## config.mk

```make
export PLATFORM = asap7
export DESIGN_NAME = interrupt_sequencer
export DESIGN_NICKNAME = d
export VERILOG_FILES = /design/src/rtl/interrupt_sequencer.sv
export SDC_FILE = /design/constraint.sdc
export NUM_CORES = 1
export LEC_CHECK = 0
export BUFFER_PORTS_ARGS = -buffer_cell BUFx2_ASAP7_75t_R
export CAP_MARGIN = 20
export CORE_ASPECT_RATIO = 0.6
export CORE_MARGIN = 2.5
export CORE_UTILIZATION = 55
export CORNER = TC
export CTS_BUF_LIST = BUFx4_ASAP7_75t_R BUFx8_ASAP7_75t_R BUFx16f_ASAP7_75t_R
export DETAILED_ROUTE_END_ITERATION = 12
export PLACE_DENSITY_LB_ADDON = 0.05
export SYNTH_ARGS = -nofsm -noshare
export SYNTH_HDL_FRONTEND = slang
export SYNTH_SLANG_ARGS = --single-unit
```

## constraint.sdc

```tcl
# times in ps, capacitances in fF
create_clock -name phi1 -period 465 [get_ports phi1]
set_clock_uncertainty 10 [all_clocks]
set_input_delay 46.5 -clock phi1 [delete_from_list [all_inputs] [get_ports phi1]]
set_output_delay 46.5 -clock phi1 [all_outputs]
set_load 5 [all_outputs]
```

## src/rtl/interrupt_sequencer.sv

```systemverilog
// Arbitrates RES/NMI/IRQ/BRK at instruction boundaries and steps the 7-cycle 6502C entry sequence.
// instDone at n gives FORCE at n+1 and VEC_HI at n+7; RDY low stalls read cycles only, and RES_L low aborts.
module interrupt_sequencer (
  input  logic        phi1,
  input  logic        rst_L,
  input  logic        NMI_L,
  input  logic        IRQ_L,
  input  logic        RES_L,
  input  logic        iFlag,
  input  logic        instDone,
  input  logic        brkOp,
  input  logic        RDY,
  output logic        forceBRK,
  output logic [2:0]  activeInt,
  output logic [2:0]  seqState,
  output logic        pushEn,
  output logic [1:0]  pushSel,
  output logic        nRW,
  output logic        bFlag,
  output logic        vecFetch,
  output logic [15:0] vecAddr,
  output logic        setI,
  output logic        intHandled
);

  typedef enum logic [2:0] {
    IDLE     = 3'd0,
    FORCE    = 3'd1,
    DUMMY    = 3'd2,
    PUSH_PCH = 3'd3,
    PUSH_PCL = 3'd4,
    PUSH_P   = 3'd5,
    VEC_LO   = 3'd6,
    VEC_HI   = 3'd7
  } state_t;

  localparam logic [2:0] INT_NONE = 3'd0;
  localparam logic [2:0] INT_RST  = 3'd1;
  localparam logic [2:0] INT_NMI  = 3'd2;
  localparam logic [2:0] INT_IRQ  = 3'd3;
  localparam logic [2:0] INT_BRK  = 3'd4;

  state_t      state, state_nxt;
  logic [2:0]  act_nxt;
  logic        bflag_nxt;
  logic        nmi_prev, nmi_pend, nmi_pend_nxt, nmi_again, nmi_again_nxt;
  logic        nmi_edge, nmi_clr, stall;
  logic        force_nxt, push_en_nxt, nrw_nxt, vec_fetch_nxt, set_i_nxt, handled_nxt;
  logic [1:0]  push_sel_nxt;
  logic [15:0] vec_base, vec_addr_nxt;

  assign nmi_edge = nmi_prev & ~NMI_L;
  assign stall    = ~RDY & nRW & (state != IDLE);
  assign seqState = state;

  always_comb begin
    state_nxt = state;
    act_nxt   = activeInt;
    bflag_nxt = bFlag;
    if (!RES_L) begin
      state_nxt = IDLE;
      act_nxt   = INT_RST;
      bflag_nxt = 1'b0;
    end else if (!stall) begin
      case (state)
        IDLE: begin
          if (activeInt == INT_RST) begin
            state_nxt = FORCE;
          end else if (instDone) begin
            if (nmi_pend) begin
              state_nxt = FORCE;
              act_nxt   = INT_NMI;
            end else if (~IRQ_L & ~iFlag) begin
              state_nxt = FORCE;
              act_nxt   = INT_IRQ;
            end else if (brkOp) begin
              state_nxt = FORCE;
              act_nxt   = INT_BRK;
              bflag_nxt = 1'b1;
            end
          end
        end
        FORCE:    state_nxt = DUMMY;
        DUMMY:    state_nxt = PUSH_PCH;
        PUSH_PCH: state_nxt = PUSH_PCL;
        PUSH_PCL: state_nxt = PUSH_P;
        PUSH_P: begin
          state_nxt = VEC_LO;
          // NMI hijacks IRQ/BRK after P is pushed; the pushed B bit stays as is
          if (((activeInt == INT_IRQ) || (activeInt == INT_BRK)) && nmi_pend)
            act_nxt = INT_NMI;
        end
        VEC_LO:   state_nxt = VEC_HI;
        VEC_HI: begin
          state_nxt = IDLE;
          act_nxt   = INT_NONE;
          bflag_nxt = 1'b0;
        end
        default:  state_nxt = IDLE;
      endcase
    end
  end

  // Edges seen during an NMI's own sequence survive the clear at VEC_LO entry
  always_comb begin
    nmi_clr       = (state == PUSH_P) && (state_nxt == VEC_LO) && (act_nxt == INT_NMI);
    nmi_pend_nxt  = nmi_edge | (nmi_clr ? nmi_again : nmi_pend);
    nmi_again_nxt = (state_nxt == IDLE) ? 1'b0
                  : (nmi_again | (nmi_edge & (act_nxt == INT_NMI)));
  end

  always_comb begin
    force_nxt     = 1'b0;
    push_en_nxt   = 1'b0;
    push_sel_nxt  = 2'd0;
    nrw_nxt       = 1'b1;
    vec_fetch_nxt = 1'b0;
    vec_addr_nxt  = 16'h0000;
    vec_base      = 16'hFFFE;
    if (act_nxt == INT_RST)      vec_base = 16'hFFFC;
    else if (act_nxt == INT_NMI) vec_base = 16'hFFFA;
    case (state_nxt)
      FORCE:    force_nxt = (act_nxt != INT_BRK);
      PUSH_PCH: begin
        push_en_nxt  = 1'b1;
        push_sel_nxt = 2'd0;
        nrw_nxt      = (act_nxt == INT_RST);
      end
      PUSH_PCL: begin
        push_en_nxt  = 1'b1;
        push_sel_nxt = 2'd1;
        nrw_nxt      = (act_nxt == INT_RST);
      end
      PUSH_P: begin
        push_en_nxt  = 1'b1;
        push_sel_nxt = 2'd2;
        nrw_nxt      = (act_nxt == INT_RST);
      end
      VEC_LO: begin
        vec_fetch_nxt = 1'b1;
        vec_addr_nxt  = vec_base;
      end
      VEC_HI: begin
        vec_fetch_nxt = 1'b1;
        vec_addr_nxt  = vec_base + 16'd1;
      end
      default: ;
    endcase
    // Pulses fire only on state entry so a RDY stall never repeats them
    set_i_nxt   = (state_nxt == VEC_LO) && (state != VEC_LO);
    handled_nxt = (state_nxt == VEC_HI) && (state != VEC_HI);
  end

  always_ff @(posedge phi1 or negedge rst_L) begin
    if (!rst_L) begin
      state      <= IDLE;
      activeInt  <= INT_NONE;
      bFlag      <= 1'b0;
      forceBRK   <= 1'b0;
      pushEn     <= 1'b0;
      pushSel    <= 2'd0;
      nRW        <= 1'b1;
      vecFetch   <= 1'b0;
      vecAddr    <= 16'h0000;
      setI       <= 1'b0;
      intHandled <= 1'b0;
      nmi_prev   <= 1'b1;
      nmi_pend   <= 1'b0;
      nmi_again  <= 1'b0;
    end else begin
      state      <= state_nxt;
      activeInt  <= act_nxt;
      bFlag      <= bflag_nxt;
      forceBRK   <= force_nxt;
      pushEn     <= push_en_nxt;
      pushSel    <= push_sel_nxt;
      nRW        <= nrw_nxt;
      vecFetch   <= vec_fetch_nxt;
      vecAddr    <= vec_addr_nxt;
      setI       <= set_i_nxt;
      intHandled <= handled_nxt;
      nmi_prev   <= NMI_L;
      nmi_pend   <= nmi_pend_nxt;
      nmi_again  <= nmi_again_nxt;
    end
  end

endmodule

```

# ---- Yosys cells after proc, flatten, opt, wreduce, memory -nomap -nowiden
# Index checks and enable logic that the tools add are counted.
dict set report totals {
  ff_bits 34
  output_inout_bits 31
  elab_cells 101
}
dict set report classes {
  add_sub_neg 1
  n_eq_ne 28
  mux 35
  bitwise 11
  n_reduce_logical 12
}
# op n
set ops {}
lappend ops {{$mux 3} 17}
lappend ops {{$pmux 16 s2} 1}
lappend ops {{$eq 3x3->1 const B} 9}
lappend ops {{$ne 3x3->1 const B} 8}
lappend ops {{$pmux 3 s8} 1}
lappend ops {{$add 16x1->16 const B} 1}
lappend ops {{$eq 3x2->1 const B} 5}
lappend ops {{$mux 1} 13}
lappend ops {{$eq 3x1->1 const B} 4}
lappend ops {{$pmux 3 s3} 1}
lappend ops {{$reduce_and 7->1} 1}
lappend ops {{$logic_not 3->1} 2}
lappend ops {{$and 1x1->1} 5}
lappend ops {{$logic_and 1x1->1} 5}
lappend ops {{$not 1->1} 4}
lappend ops {{$pmux 2 s2} 1}
lappend ops {{$ne 3x1->1 const B} 1}
lappend ops {{$reduce_bool 3->1} 1}
lappend ops {{$reduce_or 3->1} 1}
lappend ops {{$ne 2x2->1 const B} 1}
lappend ops {{$or 1x1->1} 2}
lappend ops {{$pmux 1 s2} 1}
lappend ops {{$reduce_or 2->1} 1}
lappend ops {{$logic_or 1x1->1} 1}

# ---- Depth between registers and ports, before layout
# Gate-level depths: netlist of run 1.
dict set report depth {
  ltp_word 14
  mapped_depth 8
}

# ---- Least setup slack after synthesis of run 1
# No wires, ideal clock.
dict set report synth_timing {
  kind {register -> register}
  startpoint {reg activeInt[0]}
  endpoint {reg nmi_again}
  arrival_time_ps 282.9
  required_time_ps 427.5
  path_slack_ps 144.6
  stages_incl_launch_ff 8
  synth_period_minus_slack_ps 320.4
  cell_sequence {DFFASRHQNx1 -> INVx1 -> AO32x1 -> AO21x1 -> AOI211x1 -> INVx3 -> OR5x1 -> AOI22x1}
}
dict set report synth_between {
  elab_chain_cells 12
}
# element line
set synth_lines {}
lappend synth_lines {{from (decl)} 14} ;# output logic [2:0] activeInt,
lappend synth_lines {{from (signal assigned)} 172} ;# activeInt <= act_nxt;
lappend synth_lines {{$mux 3} 76} ;# end else if (brkOp) begin
lappend synth_lines {{$mux 3} 73} ;# end else if (~IRQ_L & ~iFlag) begin
lappend synth_lines {{$mux 3} 70} ;# if (nmi_pend) begin
lappend synth_lines {{$mux 3} 69} ;# end else if (instDone) begin
lappend synth_lines {{$mux 3} 67} ;# if (activeInt == INT_RST) begin
lappend synth_lines {{$pmux 3 s3} 65} ;# case (state)
lappend synth_lines {{$mux 3 (*)} 64} ;# end else if (!stall) begin
lappend synth_lines {{$mux 3 (*)} 60} ;# if (!RES_L) begin
lappend synth_lines {{named net act_nxt[0]} 44} ;# logic [2:0] act_nxt;
lappend synth_lines {{$eq 3x2->1 (*)} 109} ;# : (nmi_again | (nmi_edge & (act_nxt == INT_NMI)));
lappend synth_lines {{$and 1x1->1 (*)} 109}
lappend synth_lines {{$or 1x1->1 (*)} 109}
lappend synth_lines {{$mux 1 (*)} 108} ;# nmi_again_nxt = (state_nxt == IDLE) ? 1'b0
lappend synth_lines {{named net nmi_again_nxt} 46} ;# logic nmi_prev, nmi_pend, nmi_pend_nxt, nmi_again, nmi_again_nxt;
lappend synth_lines {{to (signal assigned)} 184} ;# nmi_again <= nmi_again_nxt;
lappend synth_lines {{to (decl)} 46}
# Mark *: on every way through the listed nets, which the timed path passes. The rest lies on a longest branch.
# A chain may end at the register's enable or synchronous reset.

# ---- Final worst setup path of run 1
dict set report layout_timing {
  startpoint {reg state[1], in the netlist seqState[1]}
  endpoint {reg nmi_again}
}
# element line
set layout_lines {}
lappend layout_lines {{from (decl)} 43} ;# state_t state, state_nxt;
lappend layout_lines {{from (signal assigned)} 171} ;# state <= state_nxt;
lappend layout_lines {{$eq 3x3->1 (tied with other cells)} 65}
lappend layout_lines {{$pmux 3 s3 or $and 1x1->1 (tied branches)} {65, 53}}
lappend layout_lines {{$mux 3 (*)} 64}
lappend layout_lines {{$mux 3 (*)} 60}
lappend layout_lines {{named net act_nxt[2]} 44}
lappend layout_lines {{$eq 3x2->1 (*)} 109}
lappend layout_lines {{$and 1x1->1 (*)} 109}
lappend layout_lines {{$or 1x1->1 (*)} 109}
lappend layout_lines {{$mux 1 (*)} 108}
lappend layout_lines {{named net nmi_again_nxt} 46}
# Marked as above.

==> results.rst, run 1 <==
.. list-table::
   :header-rows: 1

   * - Metric
     - Value
   * - Number of hold-slack violations in the final timing report
     - 0
   * - Seq cells post-synth
     - 21
   * - Total routing resource utilization after global routing
     - 0.04321
   * - Post-route standard cell area excluding fillers
     - about 22 sq um
   * - Synth unique cells
     - 34
   * - Number of failing setup endpoints in the final timing report
     - 0
   * - Number of inserted filler cells in the final layout
     - 166
   * - Fraction of the yosys area taken by sequential cells
     - 0.4337
   * - Category of the worst setup path capture point
     - register
   * - Area leader, netlist
     - DFFASRHQNx1_ASAP7_75t_R
   * - Clock latency on the worst-skew pair
     - between 50 and 60 ps
   * - Slew at the pin closest to its max-slew limit
     - between 100 and 150 ps
   * - I/O pin cnt
     - 40
   * - Maximum level of the CTS H-tree
     - 1
   * - Chip Width
     - about 12 um
   * - Total routed wirelength
     - about 400 um
   * - Fraction of layout cells with a size suffix above 1
     - 0.4153
   * - Post_cts resized
     - 0
   * - Crit Path Category
     - register to register
   * - Post-Synthesis Mean Instance Area
     - 0.1370 sq um
   * - First-pass GRT wire length
     - roughly 640 um
   * - Number of global-route vias before repair
     - ~1,200
   * - Setup repair after global routing missed its margin
     - false
   * - Detailed-route vias per instance
     - just over 6
   * - Starting utilization of the core area
     - 0.6126
   * - Maximum VDD drop
     - around 1.6 mV
   * - Worst slack after detailed placement
     - ~110 ps
   * - Leakage power summed over all cells
     - about 17 nW
   * - TritonCTS buffer count
     - 3
   * - Post-synth top area share
     - 0.4337
   * - Element type at the critical path start
     - register
   * - CP peak stage delay
     - about 110 ps
   * - Number of buffers and inverters on the critical path
     - 1
   * - Routed length per instance
     - approximately 1.9 um
   * - Cell at the slowest stage of the critical path
     - DFFASRHQNx1_ASAP7_75t_R
   * - Critical Path RT
     - just under 500 ps
   * - Max Clk Rate
     - 2840 MHz
   * - Initial DRC count
     - 29
   * - Pin count of the biggest net entering global routing
     - 22
   * - Period utilisation layout
     - 0.7573
   * - Clock period minus final worst setup slack
     - between 300 and 400 ps
   * - First-pass iteration count of the detailed router
     - 2
   * - CTS max path bufs
     - 2
   * - Family of cells with the greatest summed delay on the critical path
     - flip-flops
   * - Total Neg Setup Slack
     - 0 ps
   * - Fin nets
     - around 190
   * - Cell area after synthesis
     - 18.36 sq um
   * - Cell area after placement
     - roughly 22 sq um
   * - Number of warnings reported in the yosys synthesis log
     - 1
   * - Maximum capacitance violations
     - 0
   * - Largest fanout on the critical path
     - 13
   * - Number of vias in the routed layout
     - about 1,300
   * - Remaining antenna violation count
     - 0
   * - Total die area
     - 118.0 sq um
   * - Clock tree from TritonCTS
     - built
   * - Path class of the lowest-slack min-delay path
     - input pin to register
   * - Post-route non-filler standard cell count
     - 213
   * - Height of the die
     - approximately 9.5 um
   * - Cell Rows
     - 15
   * - Final Slew Violations
     - 0
   * - Leftover overflow at the end of global routing
     - 0
   * - Number of DRC violations after detailed routing
     - 0
   * - Layout overhead on the synthesized area
     - 21.21%
   * - Detailed placement HPWL
     - between 300 and 400 um
   * - Cell total after placement
     - between 200 and 250
   * - Number of cells produced by synthesis
     - approximately 130
   * - IO Port Bufs
     - 39
   * - Power Density
     - between 5000 and 6000 nW/um^2
   * - Synth area leaders
     - DFFASRHQNx1_ASAP7_75t_R 43%, BUFx2_ASAP7_75t_R 6.0%, INVx1_ASAP7_75t_R 5.7%, AO31x2_ASAP7_75t_R 3.8%, NAND2x1_ASAP7_75t_R 3.8%
   * - Cell Chain, Critical Path
     - AND3x4 > AOI21x1 > OA21x2 > AO211x2 > INVx2 > OR5x1 > AOI22x1
   * - Area of the placeable core
     - 29.96 sq um
   * - Setup slack of the critical path after layout
     - between 100 and 150 ps
   * - Number of inserted diodes
     - 0
   * - Critical path data arrival time
     - between 300 and 400 ps
   * - Placer Congestion
     - 0.5301
   * - Outcome
     - complete, no violations
   * - Clock root buffer master
     - BUFx4_ASAP7_75t_R
   * - Clock Pin Slew Worst Setup and Hold Paths
     - about 25 ps
   * - Worst rel slew slack
     - 0.6468
   * - Number of clock sinks seen by CTS
     - 21
==> layout by cell type, fill, tap and decap left out, types with 3 or more instances in the layout <==
cell type and n:
AOI21x1_ASAP7_75t_R 3, AND3x1_ASAP7_75t_R 5, INVx2_ASAP7_75t_R 5, AO31x2_ASAP7_75t_R 3
TIEHIx1_ASAP7_75t_R 21, DFFASRHQNx1_ASAP7_75t_R 21, OR3x1_ASAP7_75t_R 4, OAI21x1_ASAP7_75t_R 3
BUFx2_ASAP7_75t_R 41, AND2x2_ASAP7_75t_R 6, INVx1_ASAP7_75t_R 24, NAND2x1_ASAP7_75t_R 8
BUFx4_ASAP7_75t_R 3, NOR2x1_ASAP7_75t_R 3, OA21x2_ASAP7_75t_R 5
==> metal layers <==
metal / wire length [um] / up-vias / track usage
M5: 12 / 0 / 0.008448
M6: 0 / 0 / 0
M3: 197 / 90 / 0.08919
M7: 0 / - / 0
M1: - / 503 / -
M4: 52 / 26 / 0.02024
M2: 137 / 671 / 0.09099
==> final cells by class <==
cell class	instances	area, sq um	share of cell area
Tap cell	30	0.8748	0.03932
Multi-Input combinational cell	66	7.698	0.3460
Tie cell	21	0.9185	0.04128
Clock buffer	3	0.3062	0.01376
Timing Repair Buffer	41	2.989	0.1343
Clock inverter	1	0.08748	0.003932
Inverter	30	1.414	0.06356
Sequential cell	21	7.961	0.3578
==> cell usage after synthesis (all sizes together) <==
master,instances
AO21,1
AND4,2
OAI21,3
OR5,1
NAND2,8
AOI211,2
AND3,7
INV,30
AND5,1
AO221,1
AOI22,2
OR3,4
AO31,3
AO32,2
AND2,6
OA211,2
AO22,2
XNOR2,1
OA21,5
NOR2,4
OR2,2
TIEHI,1
AOI21,3
DFFASRHQN,21
AO211,2
BUF,16
OR4,2
==> stage by stage <==
step	hold WS [ps]	util	power, W
2_1_floorplan	9.832	-	0.00007722
3_3_place_gp	47.94	0.7246	0.00008582
3_5_place_dp	47.97	0.7246	0.00008627
4_1_cts	3.815	0.7426	0.0001162
5_1_grt	3.766	0.7426	0.0001200
6_report	3.312	0.7426	0.0001156
==> state kept, by name (all words and copies together), names as in the netlist <==
| name | cells |
|---|---|
| setI | 1 |
| nRW | 1 |
| intHandled | 1 |
| nmi_prev | 1 |
| nmi_again | 1 |
| bFlag | 1 |
| vecAddr | 4 |
| nmi_pend | 1 |
| activeInt | 3 |
| forceBRK | 1 |
| seqState | 3 |
| pushSel | 2 |
| pushEn | 1 |
==> worst paths after layout <==
check / slack [ps] / endpoint / startpoint / cells past startpoint
setup / recovery: 113 / nmi_again / seqState[1] / 7
hold / removal: 3 / nmi_prev / NMI_L / 2
setup reg to reg: 113 / nmi_again / seqState[1] / 7
hold reg to reg: 54 / nmi_again / nmi_again / 1
max in group asynchronous: 385 / nmi_prev / rst_L / 2
min in group asynchronous: 7 / bFlag / rst_L / 2
==> cell families after synthesis <==
logic type | synth area share
other | 0.002383
XOR/XNOR | 0.008737
AND/OR/NAND/NOR | 0.1930
AO/OA/AOI/OAI | 0.2176
flip-flops | 0.4337
buffers and inverters | 0.1446
==> where the power goes <==
group / leakage [nW] / switching, W / internal [W]
combinational: 12.8 / 0.0000254 / 0.0000162
sequential: 3.27 / 0.00000524 / 0.0000386
clock: 0.460 / 0.0000173 / 0.0000128
==> timing repair <==
action,in CTS,in global routing
endpoints found under the hold margin,20,0
setup buffers,0,0
hold buffers,2,0
Power figures use the tool's default switching activity.
==> run 2: changes to the inputs <==
--- a/config.mk
+++ b/config.mk
@@ -5,11 +5,12 @@
 export SDC_FILE = /design/constraint.sdc
 export NUM_CORES = 1
 export LEC_CHECK = 0
+export ABC_AREA = 1
 export BUFFER_PORTS_ARGS = -buffer_cell BUFx2_ASAP7_75t_R
 export CAP_MARGIN = 20
 export CORE_ASPECT_RATIO = 0.6
 export CORE_MARGIN = 2.5
-export CORE_UTILIZATION = 55
+export CORE_UTILIZATION = 49
 export CORNER = TC
 export CTS_BUF_LIST = BUFx4_ASAP7_75t_R BUFx8_ASAP7_75t_R BUFx16f_ASAP7_75t_R
 export DETAILED_ROUTE_END_ITERATION = 12
==> constraint.sdc (replaced) <==
# times in ps, capacitances in fF
create_clock -name phi1 -period 280 [get_ports phi1]
set_clock_uncertainty 10 [all_clocks]
set_input_delay 28 -clock phi1 [delete_from_list [all_inputs] [get_ports phi1]]
set_output_delay 28 -clock phi1 [all_outputs]
set_load 5 [all_outputs]
==> results.rst, run 2 <==
.. list-table::
   :header-rows: 1

   * - Metric
     - Value
   * - Outcome
     - finished, violations left
   * - Violated checks
     - negative setup slack
   * - Number of cells produced by synthesis
     - 153 (+14%)
   * - Clock root buffer master
     - BUFx4_ASAP7_75t_R
   * - Element type at the critical path start
     - register
   * - IO Port Bufs
     - 39 (unchanged)
   * - Maximum capacitance violations
     - 0 (unchanged)
   * - Remaining antenna violation count
     - 0 (unchanged)
   * - Final Slew Violations
     - 0 (unchanged)
   * - First-pass GRT wire length
     - 730 um (+14%)
   * - Number of DRC violations after detailed routing
     - 0 (unchanged)
   * - Cell at the slowest stage of the critical path
     - DFFASRHQNx1_ASAP7_75t_R
   * - Cell occurring most often along the worst timing path
     - NOR2x2_ASAP7_75t_R
   * - Largest fanout on the critical path
     - 6 (-7)
   * - Critical path data arrival time
     - 315 ps (-65 ps)
   * - Seq cells post-synth
     - 21 (unchanged)
   * - Number of hold-slack violations in the final timing report
     - 0 (unchanged)
   * - Clock tree from TritonCTS
     - built
   * - Critical Path RT
     - 306 ps (-187 ps)
   * - Synth area leaders
     - DFFASRHQNx1_ASAP7_75t_R 39%, AOI21x1_ASAP7_75t_R 6.8%, OAI21x1_ASAP7_75t_R 6.8%, BUFx2_ASAP7_75t_R 5.0%, INVx1_ASAP7_75t_R 4.5%
   * - Fraction of layout cells with a size suffix above 1
     - 0.4537 (+0.03844)
   * - CTS max path bufs
     - 2 (unchanged)
   * - Period utilisation layout
     - 1.033 (+0.2758)
   * - Total die area
     - 133.5 sq um (+13%)
   * - Routed length per instance
     - 1.762 um (-6.1%)
   * - Path class of the lowest-slack min-delay path
     - input pin to register
   * - Post-route non-filler standard cell count
     - 261 (+23%)
   * - Detailed-route vias per instance
     - 5.690 (-6.1%)
   * - Setup repair after global routing missed its margin
     - true
   * - Worst rel slew slack
     - 0.7440 (+0.09711)
   * - Most numerous cell types in the synthesized netlist
     - 21 x DFFASRHQNx1_ASAP7_75t_R, 21 x INVx1_ASAP7_75t_R, 14 x BUFx2_ASAP7_75t_R
   * - Cell area after synthesis
     - 20.46 sq um (+11%)
   * - Chip Width
     - 13.34 um (+7.1%)
   * - Fin nets
     - 237 (+23%)
   * - Max Clk Rate
     - 3457 MHz (+22%)
   * - Family of cells with the greatest summed delay on the critical path
     - simple AND/OR/NAND/NOR gates
   * - Largest register FFs
     - 4 (unchanged)
   * - Crit Path Category
     - register to register
   * - Number of buffers and inverters on the critical path
     - 2 (+1)
   * - Post-Synthesis Mean Instance Area
     - 0.1337 sq um (-2.4%)
   * - Post-route standard cell area excluding fillers
     - 26.62 sq um (+20%)
   * - Most frequent standard cell in the layout excluding fill and tap cells
     - BUFx2_ASAP7_75t_R
   * - Maximum level of the CTS H-tree
     - 1 (unchanged)
   * - Category of the worst setup path capture point
     - register
   * - Total routing resource utilization after global routing
     - 0.04224 (-0.0009724)
   * - TritonCTS buffer count
     - 3 (unchanged)
   * - Cell area after placement
     - 25.14 sq um (+16%)
   * - Clock latency on the worst-skew pair
     - 52 ps (about the same)
   * - Most used cells in the layout excluding fill and tap cells
     - 46 x BUFx2_ASAP7_75t_R, 21 x INVx1_ASAP7_75t_R, 21 x DFFASRHQNx1_ASAP7_75t_R, 21 x TIEHIx1_ASAP7_75t_R, 19 x BUFx3_ASAP7_75t_R
   * - Number of failing setup endpoints in the final timing report
     - 5 (+5)
   * - Total routed wirelength
     - 460 um (+15%)
   * - Main synth FF type
     - DFFASRHQNx1_ASAP7_75t_R
   * - Number of clock sinks seen by CTS
     - 21 (unchanged)
   * - Synth unique cells
     - 29 (-15%)
   * - Detailed placement HPWL
     - 390.9 um (+15%)
   * - Fraction of the yosys area taken by sequential cells
     - 0.3892 (-0.04451)
   * - Number of inserted diodes
     - 0 (unchanged)
   * - Area of the placeable core
     - 37.92 sq um (+27%)
   * - Layout overhead on the synthesized area
     - 30.15%
   * - Clock period minus final worst setup slack
     - 289.3 ps (-62.87 ps)
   * - Maximum VDD drop
     - 3.211 mV (+100%)
   * - Power Density
     - 9514 nW/um^2 (+83%)
   * - Height of the die
     - 10.01 um (+5.6%)
   * - Async set or reset register ratio after synthesis
     - 1.000 (unchanged)
   * - Number of warnings reported in the yosys synthesis log
     - 1 (unchanged)
   * - Setup slack of the critical path after layout
     - -9.259 ps (-122.1 ps)
   * - First-pass iteration count of the detailed router
     - 4 (+2)
   * - Slew at the pin closest to its max-slew limit
     - 81.94 ps (-31.08 ps)
   * - Starting utilization of the core area
     - 0.5394 (-0.07323)
   * - Placer Congestion
     - 0.5565 (+5.0%)
   * - Number of inserted filler cells in the final layout
     - 200 (+20%)
   * - Cell Chain, Critical Path
     - BUFx6f > NOR2x2 > INVx2 > NOR2x2 > NOR2x2 > AOI21x1 > OAI21x1 > AND2x4 > NAND2x2 > OAI21x1 > NAND2x2
   * - Cell total after placement
     - 243 (+17%)
   * - Pin count of the biggest net entering global routing
     - 20 (-9.1%)
   * - Area leader, netlist
     - DFFASRHQNx1_ASAP7_75t_R
   * - Cell Rows
     - 17 (+2)
   * - Leakage power summed over all cells
     - 21.86 nW (+32%)
   * - Biggest register
     - vecAddr
   * - Number of global-route vias before repair
     - 1,407 (+13%)
   * - Leftover overflow at the end of global routing
     - 0 (unchanged)
   * - Initial DRC count
     - 14 (-52%)
   * - Post-synth top area share
     - 0.3892 (-0.04451)
   * - Number of vias in the routed layout
     - 1,485 (+15%)
   * - Clock Pin Slew Worst Setup and Hold Paths
     - 24 ps (about the same)
   * - CP peak stage delay
     - 63 ps (-44 ps)
   * - I/O pin cnt
     - 40 (unchanged)
-- run 2: what timing repair did --
item / in CTS / in global routing
pin swaps: 6 / 4
setup buffers: 5 / 2
hold buffers: 7 / 0
hold endpoints to repair: 25 / 0
endpoints found under the setup margin: 6 / 8
resized for setup: 0 / 0
cloned: 0 / 0
-- run 2: cell type report --
class / instances / area, sq um / share of cell area
clock inverters: 1 / 0.05832 / 0.002191
well taps: 34 / 0.9914 / 0.03724
clock buffers: 3 / 0.3062 / 0.01150
multi-input cells: 81 / 9.317 / 0.3499
flip-flops and latches: 21 / 7.961 / 0.2990
repair buffers: 68 / 5.453 / 0.2048
inverters: 32 / 1.618 / 0.06079
tie cells: 21 / 0.9185 / 0.03450
-- run 2: worst min-delay path: cells and delay by family --
kind	cells	cell delay (ps)
buffers and inverters	3	52
-- run 2: through the flow --
step	TNS (ps)	utilization	hold slack, ps	setup WS [ps]	power [W]
after floorplan	0	-	-8.668	3.580	0.0001695
after global placement	-20.84	0.6628	25.64	-12.09	0.0001974
after detailed placement	-33.87	0.6628	25.91	-13.40	0.0001986
after CTS	-26.74	0.6974	0.4255	-8.705	0.0002515
after global routing	-60.35	0.7020	0.8713	-14.78	0.0002625
final	-23.31	0.7020	1.711	-9.259	0.0002533
-- run 2: layer usage --
| layer | vias up | wire length (um) | GRT usage |
|---|---|---|---|
| M7 | - | 0 | 0 |
| M6 | 0 | 0 | 0 |
| M5 | 0 | 11 | 0.008349 |
| M4 | 18 | 61 | 0.02277 |
| M3 | 92 | 201 | 0.07671 |
| M2 | 789 | 185 | 0.09745 |
| M1 | 586 | - | - |
-- run 2: kinds of logic (layout without fill, tap and decap cells) --
family,after synthesis,in the layout,share of synthesized area
compound gates,32,32,0.1860
buf+inv,50,104,0.1532
flops,21,21,0.3892
other cells,1,21,0.002138
simple gates,49,49,0.2694
-- run 2: worst paths after layout --
| path | startpoint | end | slack, ps | cells after the start |
|---|---|---|---|---|
| min in group asynchronous | rst_L | nRW | 4 | 4 |
| min reg2reg | bFlag | bFlag | 48 | 1 |
| max in group asynchronous | rst_L | setI | 190 | 5 |
| min | NMI_L | nmi_prev | 2 | 3 |
| max | seqState[0] | nmi_pend | -9 | 11 |
| max reg2reg | seqState[0] | nmi_pend | -9 | 11 |
-- run 2: report_power, final --
part / total (W) / switching, W / internal, W
combinational: 0.000133 / 0.0000808 / 0.0000522
clock: 0.0000478 / 0.0000273 / 0.0000204
sequential: 0.0000725 / 0.00000565 / 0.0000668
==> run 3: changes to the inputs <==
--- a/config.mk
+++ b/config.mk
@@ -8,7 +8,7 @@
 export ABC_AREA = 1
 export BUFFER_PORTS_ARGS = -buffer_cell BUFx2_ASAP7_75t_R
 export CAP_MARGIN = 20
-export CORE_ASPECT_RATIO = 0.6
+export CORE_ASPECT_RATIO = 1.2
 export CORE_MARGIN = 2.5
 export CORE_UTILIZATION = 49
 export CORNER = TC
==> constraint.sdc (replaced) <==
# times in ps, capacitances in fF
create_clock -name phi1 -period 280 [get_ports phi1]
set_clock_uncertainty 10 [all_clocks]
set_input_delay 0 -clock phi1 [delete_from_list [all_inputs] [get_ports phi1]]
set_output_delay 0 -clock phi1 [all_outputs]
set_load 5 [all_outputs]
==> results.rst, run 3 (synthesis results as in run 2) <==
.. list-table::
   :header-rows: 1

   * - Metric
     - Value
   * - Outcome
     - finished, violations left
   * - Violated checks
     - negative setup slack
   * - Post-route standard cell area excluding fillers
     - 28.12 sq um (+5.6%)
   * - Maximum VDD drop
     - 5.592 mV (+74%)
   * - Power Density
     - 9249 nW/um^2 (-2.8%)
   * - Critical path data arrival time
     - 315 ps (about the same)
   * - Pin count of the biggest net entering global routing
     - 22 (+10%)
   * - Number of global-route vias before repair
     - 1,442 (+2.5%)
   * - Worst hold path cell count
     - 5 (+2)
   * - M3 WL
     - 218 um (+8.5%)
   * - M2 Usage GRT
     - 0.08257 (-0.01489)
   * - Largest fanout on the critical path
     - 5 (-1)
   * - Number of clock sinks seen by CTS
     - 21 (unchanged)
   * - Number of failing setup endpoints in the final timing report
     - 7 (+2)
   * - Remaining antenna violation count
     - 0 (unchanged)
   * - Slew at the pin closest to its max-slew limit
     - 94.99 ps (+13.05 ps)
   * - M4 wire length
     - 41 um (-33%)
   * - Number of hold-slack violations in the final timing report
     - 0 (unchanged)
   * - Net switching power
     - 0.0001160 W (+2.0%)
   * - Flop-to-flop setup slack
     - -10 ps (about the same)
   * - Reg2Reg Depth
     - 9 (-2)
   * - Worst rel slew slack
     - 0.7032 (-0.04078)
   * - First-pass iteration count of the detailed router
     - 2 (-2)
   * - Biggest register
     - vecAddr
   * - Critical Path RT
     - 305 ps (about the same)
   * - Chip Width
     - 10.90 um (-18%)
   * - Crit Path Category
     - register to register
   * - Height of the die
     - 12.08 um (+21%)
   * - Grt peak-use layer
     - M3
   * - IO Port Bufs
     - 39 (unchanged)
   * - Placer Congestion
     - 0.5018 (-9.8%)
   * - Maximum level of the CTS H-tree
     - 1 (unchanged)
   * - Cell total after placement
     - 259 (+6.6%)
   * - Crit path launch
     - seqState[2]
   * - Setup slack of the critical path after layout
     - -10.35 ps (-1.091 ps)
   * - Clock latency on the worst-skew pair
     - 53 ps (about the same)
   * - M3 track utilization from global routing
     - 0.08375 (+0.007037)
   * - Post-route non-filler standard cell count
     - 288 (+10%)
   * - Switching portion of total power
     - 0.4460 (-0.003148)
   * - Period utilisation layout
     - 1.037 (+0.003897)
   * - Multi-input logic area
     - 9.375 sq um (+0.63%)
   * - Final Slew Violations
     - 0 (unchanged)
   * - Sequential cell area
     - 7.961 sq um (unchanged)
   * - TritonCTS buffer count
     - 3 (unchanged)
   * - Most frequent standard cell in the layout excluding fill and tap cells
     - BUFx2_ASAP7_75t_R
   * - Total die area
     - 131.6 sq um (-1.4%)
   * - Clock period minus final worst setup slack
     - 290.3 ps (+1.091 ps)
   * - Element type at the critical path start
     - register
   * - Largest register FFs
     - 4 (unchanged)
   * - Share of power burned in registers
     - 0.274 (-0.012)
   * - Area of the placeable core
     - 39.37 sq um (+3.8%)
   * - Total routing resource utilization after global routing
     - 0.04132 (-0.0009247)
   * - Reg-to-reg startpoint
     - seqState[2]
   * - Maximum capacitance violations
     - 0 (unchanged)
   * - Number of DRC violations after detailed routing
     - 0 (unchanged)
   * - Routed length on M2
     - 162 um (-12%)
   * - CTS max path bufs
     - 2 (unchanged)
   * - Clock Pin Slew Worst Setup and Hold Paths
     - 23 ps (about the same)
   * - Routed length per instance
     - 1.549 um (-12%)
   * - Clock tree from TritonCTS
     - built
   * - Hold Startpoint
     - iFlag
   * - Int Pwr
     - 0.0001441 W (+3.3%)
   * - Layout overhead on the synthesized area
     - 37.49%
   * - Clock group share of total power
     - 0.190 (about the same)
   * - Hold Path End
     - bFlag
   * - Fraction of layout cells with a size suffix above 1
     - 0.4832 (+0.02945)
   * - Leftover overflow at the end of global routing
     - 0 (unchanged)
   * - Number of inserted diodes
     - 0 (unchanged)
   * - Logic pwr share
     - 0.536 (+0.011)
   * - Number of vias in the routed layout
     - 1,500 (+1.0%)
   * - Number of inserted filler cells in the final layout
     - 220 (+10%)
   * - Cell Rows
     - 25 (+8)
   * - Path class of the lowest-slack min-delay path
     - input pin to register
   * - Setup repair after global routing missed its margin
     - true
   * - Detailed-route vias per instance
     - 5.208 (-8.5%)
   * - Most used cells in the layout excluding fill and tap cells
     - 54 x BUFx2_ASAP7_75t_R, 21 x INVx1_ASAP7_75t_R, 21 x DFFASRHQNx1_ASAP7_75t_R, 21 x TIEHIx1_ASAP7_75t_R, 21 x BUFx3_ASAP7_75t_R
   * - Detailed placement HPWL
     - 372.7 um (-4.7%)
   * - Cell area after placement
     - 25.54 sq um (+1.6%)
   * - Fin nets
     - 248 (+4.6%)
   * - Starting utilization of the core area
     - 0.5196 (-0.01977)
   * - Leakage power summed over all cells
     - 23.64 nW (+8.1%)
   * - Category of the worst setup path capture point
     - register
   * - Final Util
     - 0.7144 (+0.01241)
   * - I/O pin cnt
     - 40 (unchanged)
   * - Initial DRC count
     - 16 (+2)
   * - First-pass GRT wire length
     - 711 um (-2.6%)
   * - Total routed wirelength
     - 446 um (-3.0%)
   * - End of the worst register-to-register path
     - forceBRK
   * - M4 track demand over resource in global routing
     - 0.01793 (-0.004836)
   * - Overall power
     - 0.0002601 W (+2.7%)
   * - Clock root buffer master
     - BUFx4_ASAP7_75t_R
   * - Max Clk Rate
     - 3444 MHz (-0.38%)
==> run 3: how the worst max path moves through the flow <==
stage,end
3_5_place_dp,nmi_pend
3_3_place_gp,nmi_pend
6_report,forceBRK
5_1_grt,nmi_pend
4_1_cts,nmi_pend
2_1_floorplan,nmi_pend
==> run 3: final cells by class <==
class,count,share of cell area
Clock inverter,1,0.003110
Tie cell,21,0.03266
Timing Repair Buffer,79,0.2260
Sequential cell,21,0.2830
Multi-Input combinational cell,81,0.3333
Clock buffer,3,0.01089
Inverter,32,0.05910
Tap cell,50,0.05184
==> run 3: metal layers <==
metal,share of wire,vias to the layer above
M6,0,0
M1,-,608
M7,0,-
M4,0.092,20
M5,0.056,0
M3,0.49,83
M2,0.36,789
==> run 3: worst max-delay path, cell delays in order, from the launching register on <==
cell	delay [ps]
DFFASRHQNx1_ASAP7_75t_R	84
NAND2x2_ASAP7_75t_R	29
NOR2x2_ASAP7_75t_R	22
NAND2x1_ASAP7_75t_R	20
OAI21x1_ASAP7_75t_R	13
OAI21x1_ASAP7_75t_R	26
BUFx3_ASAP7_75t_R	25
BUFx3_ASAP7_75t_R	16
NOR2x1_ASAP7_75t_R	11
AOI211x1_ASAP7_75t_R	15
==> run 3: power groups by stage <==
stage / clock [W] / sequential [W] / combinational [W]
finish: 0.0000494 / 0.0000713 / 0.000139
floorplan: 0 / 0.0000737 / 0.0000957
CTS: 0.0000505 / 0.0000713 / 0.000137
global route: 0.0000541 / 0.0000715 / 0.000145
global placement: 0 / 0.0000749 / 0.000120
detailed placement: 0 / 0.0000750 / 0.000121
==> run 3: through the flow <==
step	setup slack, ps	hold slack (ps)	TNS, ps
floorplan	3.580	-36.67	0
finish	-10.35	2.161	-33.57
global placement	-7.096	-2.354	-15.63
detailed placement	-14.63	-2.089	-40.55
global route	-20.20	2.302	-95.34
CTS	-9.579	1.855	-23.10
==> run 3: what timing repair did <==
action                                  in CTS  in global routing
cloned                                       0                  0
resized for setup                            2                  2
hold buffers                                15                  1
pin swaps                                   10                 12
hold endpoints to repair                    33                  1
endpoints found under the setup margin       6                 10
setup buffers                                8                  2
